$ cat config.mk
export PLATFORM = ihp-sg13g2
export DESIGN_NAME = bcd2bin_seq
export DESIGN_NICKNAME = d
export VERILOG_FILES = /design/src/rtl/bcd_pkg.sv /design/src/rtl/bcd_mac10.sv /design/src/rtl/bcd2bin_seq.sv
export SDC_FILE = /design/constraint.sdc
export NUM_CORES = 1
export LEC_CHECK = 0
export ABC_AREA = 1
export BUFFER_PORTS_ARGS = -buffer_cell sg13g2_buf_2
export CAP_MARGIN = 20
export CORE_MARGIN = 30
export CORE_UTILIZATION = 55
export DETAILED_ROUTE_END_ITERATION = 16
export PLACE_DENSITY_LB_ADDON = 0.25
export SYNTH_ARGS = -nofsm -noshare
export SYNTH_HDL_FRONTEND = slang
export SYNTH_HIERARCHICAL = 1
export SYNTH_SLANG_ARGS = --single-unit
$ cat constraint.sdc
create_clock -name clk -period 4.85 [get_ports clk]
set_clock_uncertainty 0.2 [all_clocks]
set_input_delay 0.97 -clock clk [delete_from_list [all_inputs] [get_ports clk]]
set_output_delay 0.97 -clock clk [all_outputs]
set_load 0.01 [all_outputs]
$ cat src/rtl/bcd_pkg.sv
// Shared types for the packed-BCD to binary converter.
// Optional digit checking: define BCD2BIN_ERRCHK_EN.
package bcd_pkg;

  localparam int BCD_DIGIT_W = 4;

  typedef logic [BCD_DIGIT_W-1:0] bcd_digit_t;

  typedef enum logic [1:0] {
    IDLE = 2'd0,
    CONV = 2'd1,
    DONE = 2'd2
  } bcd2bin_state_t;

endpackage

$ cat src/rtl/bcd_mac10.sv
// One Horner step: acc_next = acc*10 + digit.
// Pure combinational, shift-add form of the multiply.
import bcd_pkg::*;

module bcd_mac10 #(
  parameter int ACC_W = 18
) (
  input  logic [ACC_W-1:0] i_acc,
  input  bcd_digit_t       i_digit,
  output logic [ACC_W-1:0] o_acc_next
);

  logic [ACC_W-1:0] w_x8;
  logic [ACC_W-1:0] w_x2;
  logic [ACC_W-1:0] w_dig;

  assign w_x8 = i_acc << 3;
  assign w_x2 = i_acc << 1;
  assign w_dig = {{(ACC_W-BCD_DIGIT_W){1'b0}}, i_digit};

  // acc*10 as (acc<<3)+(acc<<1), then add the digit
  always_comb begin
    o_acc_next = w_x8 + w_x2 + w_dig;
  end

endmodule

$ cat src/rtl/bcd2bin_seq.sv
// Sequential packed-BCD to binary converter, MS digit first.
// Define BCD2BIN_ERRCHK_EN to flag digits above 9.
import bcd_pkg::*;

module bcd2bin_seq #(
  parameter int NDIGITS = 4,
  localparam int BIN_W = $clog2(10**NDIGITS)
) (
  input  logic                           clk,
  input  logic                           rst,
  input  logic [BCD_DIGIT_W*NDIGITS-1:0] bcd_in,
  input  logic                           in_valid,
  output logic                           in_ready,
  output logic [BIN_W-1:0]               binary,
  output logic                           error,
  output logic                           out_valid,
  input  logic                           out_ready
);

  localparam int SH_W  = BCD_DIGIT_W * NDIGITS;
  localparam int ACC_W = BIN_W + 4;
  localparam int CNT_W = (NDIGITS > 1) ? $clog2(NDIGITS) : 1;
  localparam logic [CNT_W-1:0] CNT_LAST = CNT_W'(NDIGITS - 1);

  bcd2bin_state_t r_state;
  bcd2bin_state_t w_state_nxt;

  logic [SH_W-1:0]  r_shreg;
  logic [ACC_W-1:0] r_acc;
  logic [CNT_W-1:0] r_cnt;
  logic             w_err;

  bcd_digit_t       w_top;
  logic [ACC_W-1:0] w_acc_nxt;
  logic             w_take;
  logic             w_last;

  assign w_top  = r_shreg[SH_W-1 -: BCD_DIGIT_W];
  assign w_take = (r_state == IDLE) && in_valid;
  assign w_last = (r_cnt == CNT_LAST);

  bcd_mac10 #(
    .ACC_W(ACC_W)
  ) u_mac (
    .i_acc     (r_acc),
    .i_digit   (w_top),
    .o_acc_next(w_acc_nxt)
  );

  // state register
  always_ff @(posedge clk) begin
    if (rst) r_state <= IDLE;
    else     r_state <= w_state_nxt;
  end

  // next state and handshake outputs
  always_comb begin
    w_state_nxt = r_state;
    in_ready    = 1'b0;
    out_valid   = 1'b0;
    unique case (r_state)
      IDLE: begin
        in_ready = 1'b1;
        if (in_valid) w_state_nxt = CONV;
      end
      CONV: begin
        if (w_last) w_state_nxt = DONE;
      end
      DONE: begin
        out_valid = 1'b1;
        if (out_ready) w_state_nxt = IDLE;
      end
      default: w_state_nxt = IDLE;
    endcase
  end

  // capture, then consume one digit per cycle
  always_ff @(posedge clk) begin
    if (rst) begin
      r_shreg <= '0;
      r_acc   <= '0;
      r_cnt   <= '0;
    end else if (w_take) begin
      r_shreg <= bcd_in;
      r_acc   <= '0;
      r_cnt   <= '0;
    end else if (r_state == CONV) begin
      r_shreg <= r_shreg << BCD_DIGIT_W;
      r_acc   <= w_acc_nxt;
      r_cnt   <= r_cnt + 1'b1;
    end
  end

`ifdef BCD2BIN_ERRCHK_EN
  logic r_err;

  // sticky per-conversion bad-digit flag
  always_ff @(posedge clk) begin
    if (rst)
      r_err <= 1'b0;
    else if (w_take)
      r_err <= 1'b0;
    else if (r_state == CONV && w_top > 4'd9)
      r_err <= 1'b1;
  end

  assign w_err = r_err;
`else
  assign w_err = 1'b0;
`endif

  // result is only presented while DONE; bad input forces zero
  always_comb begin
    binary = '0;
    error  = 1'b0;
    if (r_state == DONE) begin
      error = w_err;
      if (!w_err) binary = r_acc[BIN_W-1:0];
    end
  end

endmodule

==> out/metrics.yaml, run 1 <==
status:
  status: "finished, final reports clean"
cts:
  cts_sinks: 34
  ctsHoldBuffers: 0
  cts_root_buf: "buf_4"
  post_cts.repair.setup_buffers: 0
  htreeDepth: 3
  clock_path_buffers: 2
  cts-resized-gates: 0
  cts_buffers: 9
  clk_pin_slew_ps: 40
  cts_tree: "built"
  clock_latency_ps: 220
sta:
  hold_viol_final: 0
  layout_min_cycle_time_ps: 2294
  final-setup-viol-count: 0
  fin_tns_setup_ps: 0
  rsz0062_at_grt: "no"
  period_share_pct: 47.30
  worst_pin_slew_ps: 214.4
  max_freq_mhz: 435.9
  fanout_violations: 0
  relSlewSlack_pct: 91.45
  slew_viol_final: 0
route:
  vias: 2069
  wl_per_cell_um: 18.73
  routed_via_density: 5.022
  drtIter0Drc: 148
  drc: 0
  first_pass_iters: 4
  wl_um: 7717
  antenna_left: 0
die:
  die_x_um: 147.9
  fp.dieH_um: 147.9
  core_um2: 7595
  die_area_um2: 21860
  tap_cells: 0
  ioPinCount: 37
  initial_utilization_pct: 55.90
  num_rows: 23
synth:
  synthCells: 330
  syn_avg_cell_area_um2: 12.87
  yosysWarnings: 4
  synth_area_um2: 4246
worst_setup_path:
  start_kind: "flip-flop"
  end_kind: "output port"
  cp.arrival_ps: 1120
  worstSetupPathType: "reg -> out"
  reg2reg_slack_ps: 2910
  required_ps: 3680
  path_max_fanout: 8
layout:
  area_growth_pct: 16.54
  n_antenna_cell: 0
  nNetsFinal: 428
  fillers: 437
  drive_above_1_share_pct: 15.05
global_route:
  globalRouteTotalUtil_pct: 5.073
  antenna_found_initial: 0
  grt_start_max_net_pins: 9
  grt_pass1_vias: 2094
  grt_first_pass_wirelength_um: 12610
  grt_overflow: 0
place:
  port_buffers: 35
  dpl.hpwl_um: 6258
  gp_congestion: 0.5148
min_path:
  hold_class: "reg -> reg"
power:
  p_leak_nw: 178.7
  ir_drop_v: 0.001646
  p_total_mw: 0.5840
  power_density_nw_per_um2: 118.0
run:
  drv_cap: 0
-- metrics by stage --
| step | hold WS, ps | instance area, um2 | utilization (%) | std cells | setup slack, ps |
|---|---|---|---|---|---|
| after floorplan | 72.62 | 4485 | - | 363 | 2943 |
| after detailed placement | 96.10 | 4785 | 63.00 | 397 | 2770 |
| after CTS | 108.8 | 4948 | 65.15 | 412 | 2515 |
| after global routing | 124.2 | 4948 | 65.15 | 412 | 2373 |
| final | 110.0 | 4948 | 65.15 | 412 | 2556 |
| after global placement | 90.27 | 4785 | 63.00 | 397 | 2816 |
-- metal layers --
metal	up-vias	wire, um	global-route usage (%)
Metal5	-	0	0
Metal4	0	161	0
Metal3	32	3223	7.631
Metal2	865	4332	13.28
Metal1	1172	-	-
-- registers in the layout, summed over array words and instances, names as in the netlist --
signal / flops
r_acc: 14
r_shreg: 16
r_state: 2
r_cnt: 2
-- area by class of cell --
type | count | area, um2 | area share, %
Clock buffer | 9 | 130.6 | 2.640
Clock inverter | 6 | 32.66 | 0.6601
Inverter | 27 | 148.8 | 3.007
Multi-Input combinational cell | 254 | 2312 | 46.72
Sequential cell | 34 | 1666 | 33.66
Tie cell | 35 | 254.0 | 5.134
Timing Repair Buffer | 47 | 404.6 | 8.177
-- worst max-delay path: stages (launching register included) --
cell and delay, ps:
dfrbpq_1 220, inv_1 60, nor2_1 120, inv_1 140
buf_1 170, nor2b_1 80, buf_2 100
-- path summary, 6_finish.rpt --
kind	startpoint	to	cells after the start
worst max register to register	r_acc[0]	r_acc[12]	16
worst min register to register	r_acc[13]	r_acc[13]	2
worst min-delay path	r_acc[13]	r_acc[13]	2
worst max-delay path	r_state[1]	binary[0]	6
-- layout by cell type, fill, tap and decap left out --
cell type	instances
buf_1	12
tiehi	34
inv_2	1
nand3_1	18
buf_2	35
dfrbpq_1	34
xnor2_1	18
nand2_2	14
nor2b_1	39
buf_4	9
nand2b_1	2
o21ai_1	5
nand2_1	82
a21oi_1	30
nor3_1	1
xor2_1	14
inv_1	32
nor2_1	28
nor2b_2	1
nor2_2	2
tielo	1
-- report_power, final --
part           switching, mW  total (mW)  internal (mW)
Combinational         0.0277      0.0472         0.0194
Sequential           0.00456       0.395          0.391
Clock                 0.0696       0.141         0.0716
Power figures use the tool's default switching activity.
==> inputs of run 2 (changes only) <==
- clock period: 4.85 -> 2.3 ns (I/O delays scaled with it)
==> out/metrics.yaml, run 2 (synthesized netlist as in run 1, its figures left out) <==
status:
  status: "finished, final reports clean"
worst_setup_path:
  cp.arrival_ps: 1760  # +640 ps
  r2r_cells: 19  # +3
  required_ps: 2200  # -1480 ps
  r2r-end: "r_acc[13]"
  start_kind: "flip-flop"
  path_max_fanout: 7  # -1
  crit_top_cell: "nand2_2"
  reg2reg_slack_ps: 440  # -2470 ps
  path_buf_inv: 1  # -3
  crit_path_top_delay_cell: "dfrbpq_1"
  cp_cell_sequence: "inv_1 > nand2_1 > nand2_1 > nand2_1 > nand2_1 > nor2b_2 > nand2_2 > nand2_2 > nand3_1 > nand2_2 > nand3_1 > nand2_2 > nand2_2 > nand2_2 > nand2_2 > nand2_2 > xnor2_1 > nand2_1 > a21oi_1"
  worstSetupPathType: "reg -> reg"
  timing.rr.start: "r_acc[0]"
  path_delay_family: "simple AND/OR/NAND/NOR gates"
  end_kind: "flip-flop"
  max_stage_delay_ps: 260  # +40 ps
route:
  antenna_left: 0  # unchanged
  routed_via_density: 5.204  # +3.6%
  wl_per_cell_um: 19.34  # +3.3%
  vias: 2144  # +3.6%
  drtIter0Drc: 121  # -18%
  first_pass_iters: 4  # unchanged
  drc: 0  # unchanged
  wl_um: 7970  # +3.3%
sta:
  relSlewSlack_pct: 91.46  # about the same
  hold_slack_ps: 104.0  # -5.974 ps
  hold_viol_final: 0  # unchanged
  layout_min_cycle_time_ps: 1858
  fin_ws_ps: 441.7  # -2114 ps
  fanout_violations: 0  # unchanged
  period_share_pct: 80.79
  slew_viol_final: 0  # unchanged
  fin_tns_setup_ps: 0  # unchanged
  max_freq_mhz: 538.1
  rsz0062_at_grt: "no"
  final-setup-viol-count: 0  # unchanged
  worst_pin_slew_ps: 214.2  # -0.2511 ps
layout:
  regArea_um2: 1666  # unchanged
  drive_above_1_share_pct: 15.05  # unchanged
  area_growth_pct: 16.54  # unchanged
  regMostFlops: "r_shreg"
  largest_reg_flops: 16  # unchanged
  instances_no_fill: 412  # unchanged
  largestRegisters: "r_shreg (16), r_acc (14)"
  multiInputGateArea_um2: 2312  # unchanged
  n_antenna_cell: 0  # unchanged
  nNetsFinal: 428  # unchanged
  layout_commonest_cell: "nand2_1"
  layout.cells.most_common_list: "82 x nand2_1, 39 x nor2b_1, 35 x buf_2"
  fillers: 426  # -2.5%
place:
  gp_congestion: 0.5243  # +1.8%
  pre_cts_ws_ps: 471.5  # -2298 ps
  port_buffers: 35  # unchanged
  place_inst: 397  # unchanged
  dpl.hpwl_um: 6347  # +1.4%
die:
  initial_utilization_pct: 55.90  # unchanged
  num_rows: 23  # unchanged
  core_um2: 7595  # unchanged
  fp.dieH_um: 147.9  # unchanged
  die_area_um2: 21860  # unchanged
  ioPinCount: 37  # unchanged
  die_x_um: 147.9  # unchanged
  tap_cells: 0  # unchanged
cts:
  clock_path_buffers: 2  # unchanged
  cts_root_buf: "buf_4"
  ctsHoldBuffers: 0  # unchanged
  clk_pin_slew_ps: 50  # about the same
  post_cts.repair.setup_buffers: 0  # unchanged
  cts_sinks: 34  # unchanged
  cts-resized-gates: 0  # unchanged
  htreeDepth: 3  # unchanged
  cts_tree: "built"
  clock_latency_ps: 230  # about the same
  cts_buffers: 9  # unchanged
power:
  power_density_nw_per_um2: 249.7  # +110%
  switching_share_pct: 17.72  # +0.29 points
  internal-power_mw: 1.016  # +110%
  p_sw_mw: 0.2190  # +120%
  seqPwrFrac_pct: 67.5  # -0.2 points
  p_leak_nw: 180.3  # +0.89%
  ir_drop_v: 0.003048  # +85%
  p_clk_share_pct: 24.3  # about the same
  power_frac_comb_pct: 8.2  # about the same
  p_total_mw: 1.235  # +110%
global_route:
  grt_pass1_vias: 2142  # +2.3%
  antenna_found_initial: 0  # unchanged
  grt_overflow: 0  # unchanged
  grt_first_pass_wirelength_um: 12460  # -1.3%
  globalRouteTotalUtil_pct: 5.041  # -0.032 points
  grt_start_max_net_pins: 9  # unchanged
min_path:
  hold_class: "reg -> reg"
  hold_start: "r_shreg[3]"
  worstHoldPathCells: 2  # unchanged
  hold_path_end: "r_shreg[3]"
run:
  drv_cap: 0  # unchanged
run 2: final cells by class:
cell class	count	share of cell area [%]
repair buffers	47	8.177
inverters	27	3.007
clock buffers	9	2.640
flip-flops and latches	34	33.66
tie cells	35	5.134
clock inverters	6	0.6601
multi-input cells	254	46.72
run 2: how the worst max path moves through the flow:
stage	endpoint	cells past startpoint	from	slack, ps
global route	r_acc[13]	19	r_acc[0]	300
floorplan	r_acc[13]	16	r_acc[0]	670
finish	r_acc[13]	19	r_acc[0]	440
detailed placement	r_acc[13]	19	r_acc[0]	470
CTS	r_acc[13]	19	r_acc[0]	450
global placement	r_acc[13]	16	r_acc[0]	590
run 2: power groups by stage:
stage          Clock, mW  Sequential [mW]  Combinational [mW]
5_1_grt            0.332            0.835               0.114
6_report           0.301            0.834               0.101
3_3_place_gp           0            0.843              0.0981
3_5_place_dp           0            0.843               0.100
2_1_floorplan          0            0.840              0.0725
4_1_cts            0.310            0.834               0.101
run 2: worst register-to-register path, stage by stage, from the launching register on:
cell and delay [ps]:
dfrbpq_1 260, inv_1 60, nand2_1 80, nand2_1 70
nand2_1 40, nand2_1 90, nor2b_2 90, nand2_2 70
nand2_2 50, nand3_1 90, nand2_2 60, nand3_1 90
nand2_2 60, nand2_2 50, nand2_2 40, nand2_2 60
nand2_2 40, xnor2_1 90, nand2_1 70, a21oi_1 80
run 2: metal layers:
metal | share of wire, % | routed length (um) | GRT usage, %
Metal5 | 0 | 0 | 0
Metal2 | 54 | 4316 | 13.15
Metal4 | 3.1 | 247 | 0.1251
Metal3 | 43 | 3406 | 7.519
run 2: metrics by stage:
| step | util (%) | area [um2] |
|---|---|---|
| final | 65.15 | 4948 |
| after global routing | 65.15 | 4948 |
| after CTS | 65.15 | 4948 |
| after detailed placement | 63.00 | 4785 |
| after global placement | 63.00 | 4785 |
| after floorplan | - | 4485 |
==> inputs of run 3 (changes only) <==
- ABC_AREA: 1 -> 0
- clock period: 2.3 -> 1.55 ns (I/O delays scaled with it)
==> out/metrics.yaml, run 3 <==
sta:
  fin_ws_ps: -468.8  # -910.6 ps
  rsz0062_at_grt: "yes"
  period_share_pct: 130.2  # +49 points
  max_freq_mhz: 495.3  # -8.0%
  final-setup-viol-count: 9  # +9
  hold_slack_ps: 55.82  # -48.17 ps
  slew_viol_final: 0  # unchanged
  worst_pin_slew_ps: 187.2  # -26.98 ps
  layout_min_cycle_time_ps: 2019  # +160.6 ps
  relSlewSlack_pct: 92.53  # +1.1 points
  fanout_violations: 0  # unchanged
  hold_viol_final: 0  # unchanged
synth:
  syn_avg_cell_area_um2: 13.34  # +3.7%
  synthCells: 402  # +22%
  synth_area_um2: 5363  # +26%
  yosysWarnings: 4  # unchanged
route:
  vias: 3177  # +48%
  wl_metal2_um: 6328  # +47%
  antenna_left: 0  # unchanged
  drc: 0  # unchanged
  wl_per_cell_um: 20.56  # +6.3%
  metal3_length_um: 4439  # +30%
  drtIter0Drc: 166  # +37%
  wl_metal4_um: 661  # +170%
  first_pass_iters: 5  # +1
  routed_via_density: 5.714  # +9.8%
  wl_um: 11430  # +43%
worst_setup_path:
  end_kind: "flip-flop"
  reg2reg_slack_ps: -470  # -910 ps
  worstSetupPathType: "reg -> reg"
  timing.rr.start: "r_shreg[15]"
  path_max_fanout: 7  # unchanged
  start_kind: "flip-flop"
  cp.arrival_ps: 1910  # +150 ps
  crit_end: "r_acc[12]"
  required_ps: 1440  # -760 ps
  cp-startpoint: "r_shreg[15]"
  r2r_cells: 14  # -5
  r2r-end: "r_acc[12]"
global_route:
  grt_pass1_vias: 2988  # +39%
  antenna_found_initial: 0  # unchanged
  grt_start_max_net_pins: 9  # unchanged
  globalRouteTotalUtil_pct: 5.958  # +0.92 points
  grt_overflow: 0  # unchanged
  grt_first_pass_wirelength_um: 17940  # +44%
layout:
  drive_above_1_share_pct: 16.73  # +1.7 points
  area_growth_pct: 21.45
  largestRegisters: "r_shreg (16), r_acc (14)"
  regMostFlops: "r_shreg"
  n_antenna_cell: 0  # unchanged
  layout.cells.most_common_list: "85 x buf_1, 52 x nand2_1, 51 x buf_2"
  layout_commonest_cell: "buf_1"
  largest_reg_flops: 16  # unchanged
  nNetsFinal: 572  # +34%
cts:
  clock_latency_ps: 220  # about the same
  clk_pin_slew_ps: 40  # about the same
  cts_root_buf: "buf_4"
  htreeDepth: 3  # unchanged
  cts_buffers: 9  # unchanged
  cts_sinks: 34  # unchanged
  cts_tree: "built"
  clock_path_buffers: 2  # unchanged
power:
  ir_drop_v: 0.002949  # -3.2%
  p_leak_nw: 219.7  # +22%
  power_density_nw_per_um2: 292.9  # +17%
place:
  dpl.hpwl_um: 8821  # +39%
  pre_cts_ws_ps: -361.7  # -833.2 ps
  gp_congestion: 0.4959  # -5.4%
  port_buffers: 35  # unchanged
status:
  violations: "setup timing"
  status: "finished, violations left"
die:
  fp.dieH_um: 158.8  # +7.4%
  die_area_um2: 25200  # +15%
  num_rows: 26  # +13%
  initial_utilization_pct: 55.46  # -0.44 points
  tap_cells: 0  # unchanged
  ioPinCount: 37  # unchanged
  core_um2: 9671  # +27%
  die_x_um: 158.8  # +7.4%
run:
  drv_cap: 0  # unchanged
min_path:
  hold_class: "in -> reg"
==> run 3: worst min-delay path by stage <==
stage / from / endpoint / slack [ps] / cells after the start
final: rst / r_shreg[1] / 60 / 2
after global routing: rst / r_shreg[0] / 30 / 2
after CTS: rst / r_shreg[1] / 50 / 2
after detailed placement: r_shreg[11] / r_shreg[11] / 90 / 2
after global placement: r_shreg[12] / r_acc[0] / 80 / 2
after floorplan: r_acc[13] / r_acc[13] / 70 / 2
==> run 3: area by class of cell <==
class,instances,area (um2)
inverters,35,190.5
flip-flops and latches,34,1677
tie cells,35,254.0
multi-input cells,293,2970
fillers,551,3157
repair buffers,144,1259
clock buffers,9,130.6
clock inverters,6,32.66
==> run 3: per-layer routing <==
layer   share of wire (%)  vias up  track usage [%]
Metal1                  -     1637                -
Metal2                 55     1421            16.54
Metal3                 39      119            8.220
Metal4                5.8        0          0.05267
Metal5                  0        -                0
==> run 3: worst max-delay path: stages, from the launching register on <==
cell      delay (ps)
dfrbpq_2         220
buf_1             90
xnor2_1          130
a21oi_2          120
a21oi_1          100
o21ai_1          120
a21oi_2          120
o21ai_1          130
o21ai_1          100
a21o_1           140
nand3_1           50
nand4_1          130
xnor2_1          110
nand2_1           60
a21oi_1           70
==> run 3: metrics by stage <==
stage | utilization (%) | setup TNS, ps | cell area, um2 | std cells | power (mW)
after floorplan | - | -731.3 | 5626 | 435 | 1.427
after global placement | 64.02 | -1150 | 6191 | 528 | 1.468
after detailed placement | 64.02 | -1463 | 6191 | 528 | 1.474
after CTS | 66.42 | -1589 | 6423 | 550 | 1.910
after global routing | 67.35 | -3312 | 6514 | 556 | 1.980
final | 67.35 | -2365 | 6514 | 556 | 1.908
==> run 3: what timing repair did <==
action,4_1_cts,5_1_grt
gates resized for setup,4,14
pin swaps,21,27
endpoints found under the setup margin,8,19
setup buffers,10,8
hold buffers,0,0
==> run 3: where the power goes <==
| group | switching [mW] | total (mW) | internal [mW] |
|---|---|---|---|
| registers | 0.0226 | 1.26 | 1.24 |
| clock network | 0.207 | 0.431 | 0.224 |
| logic | 0.125 | 0.217 | 0.0922 |
| total | 0.355 | 1.91 | 1.55 |
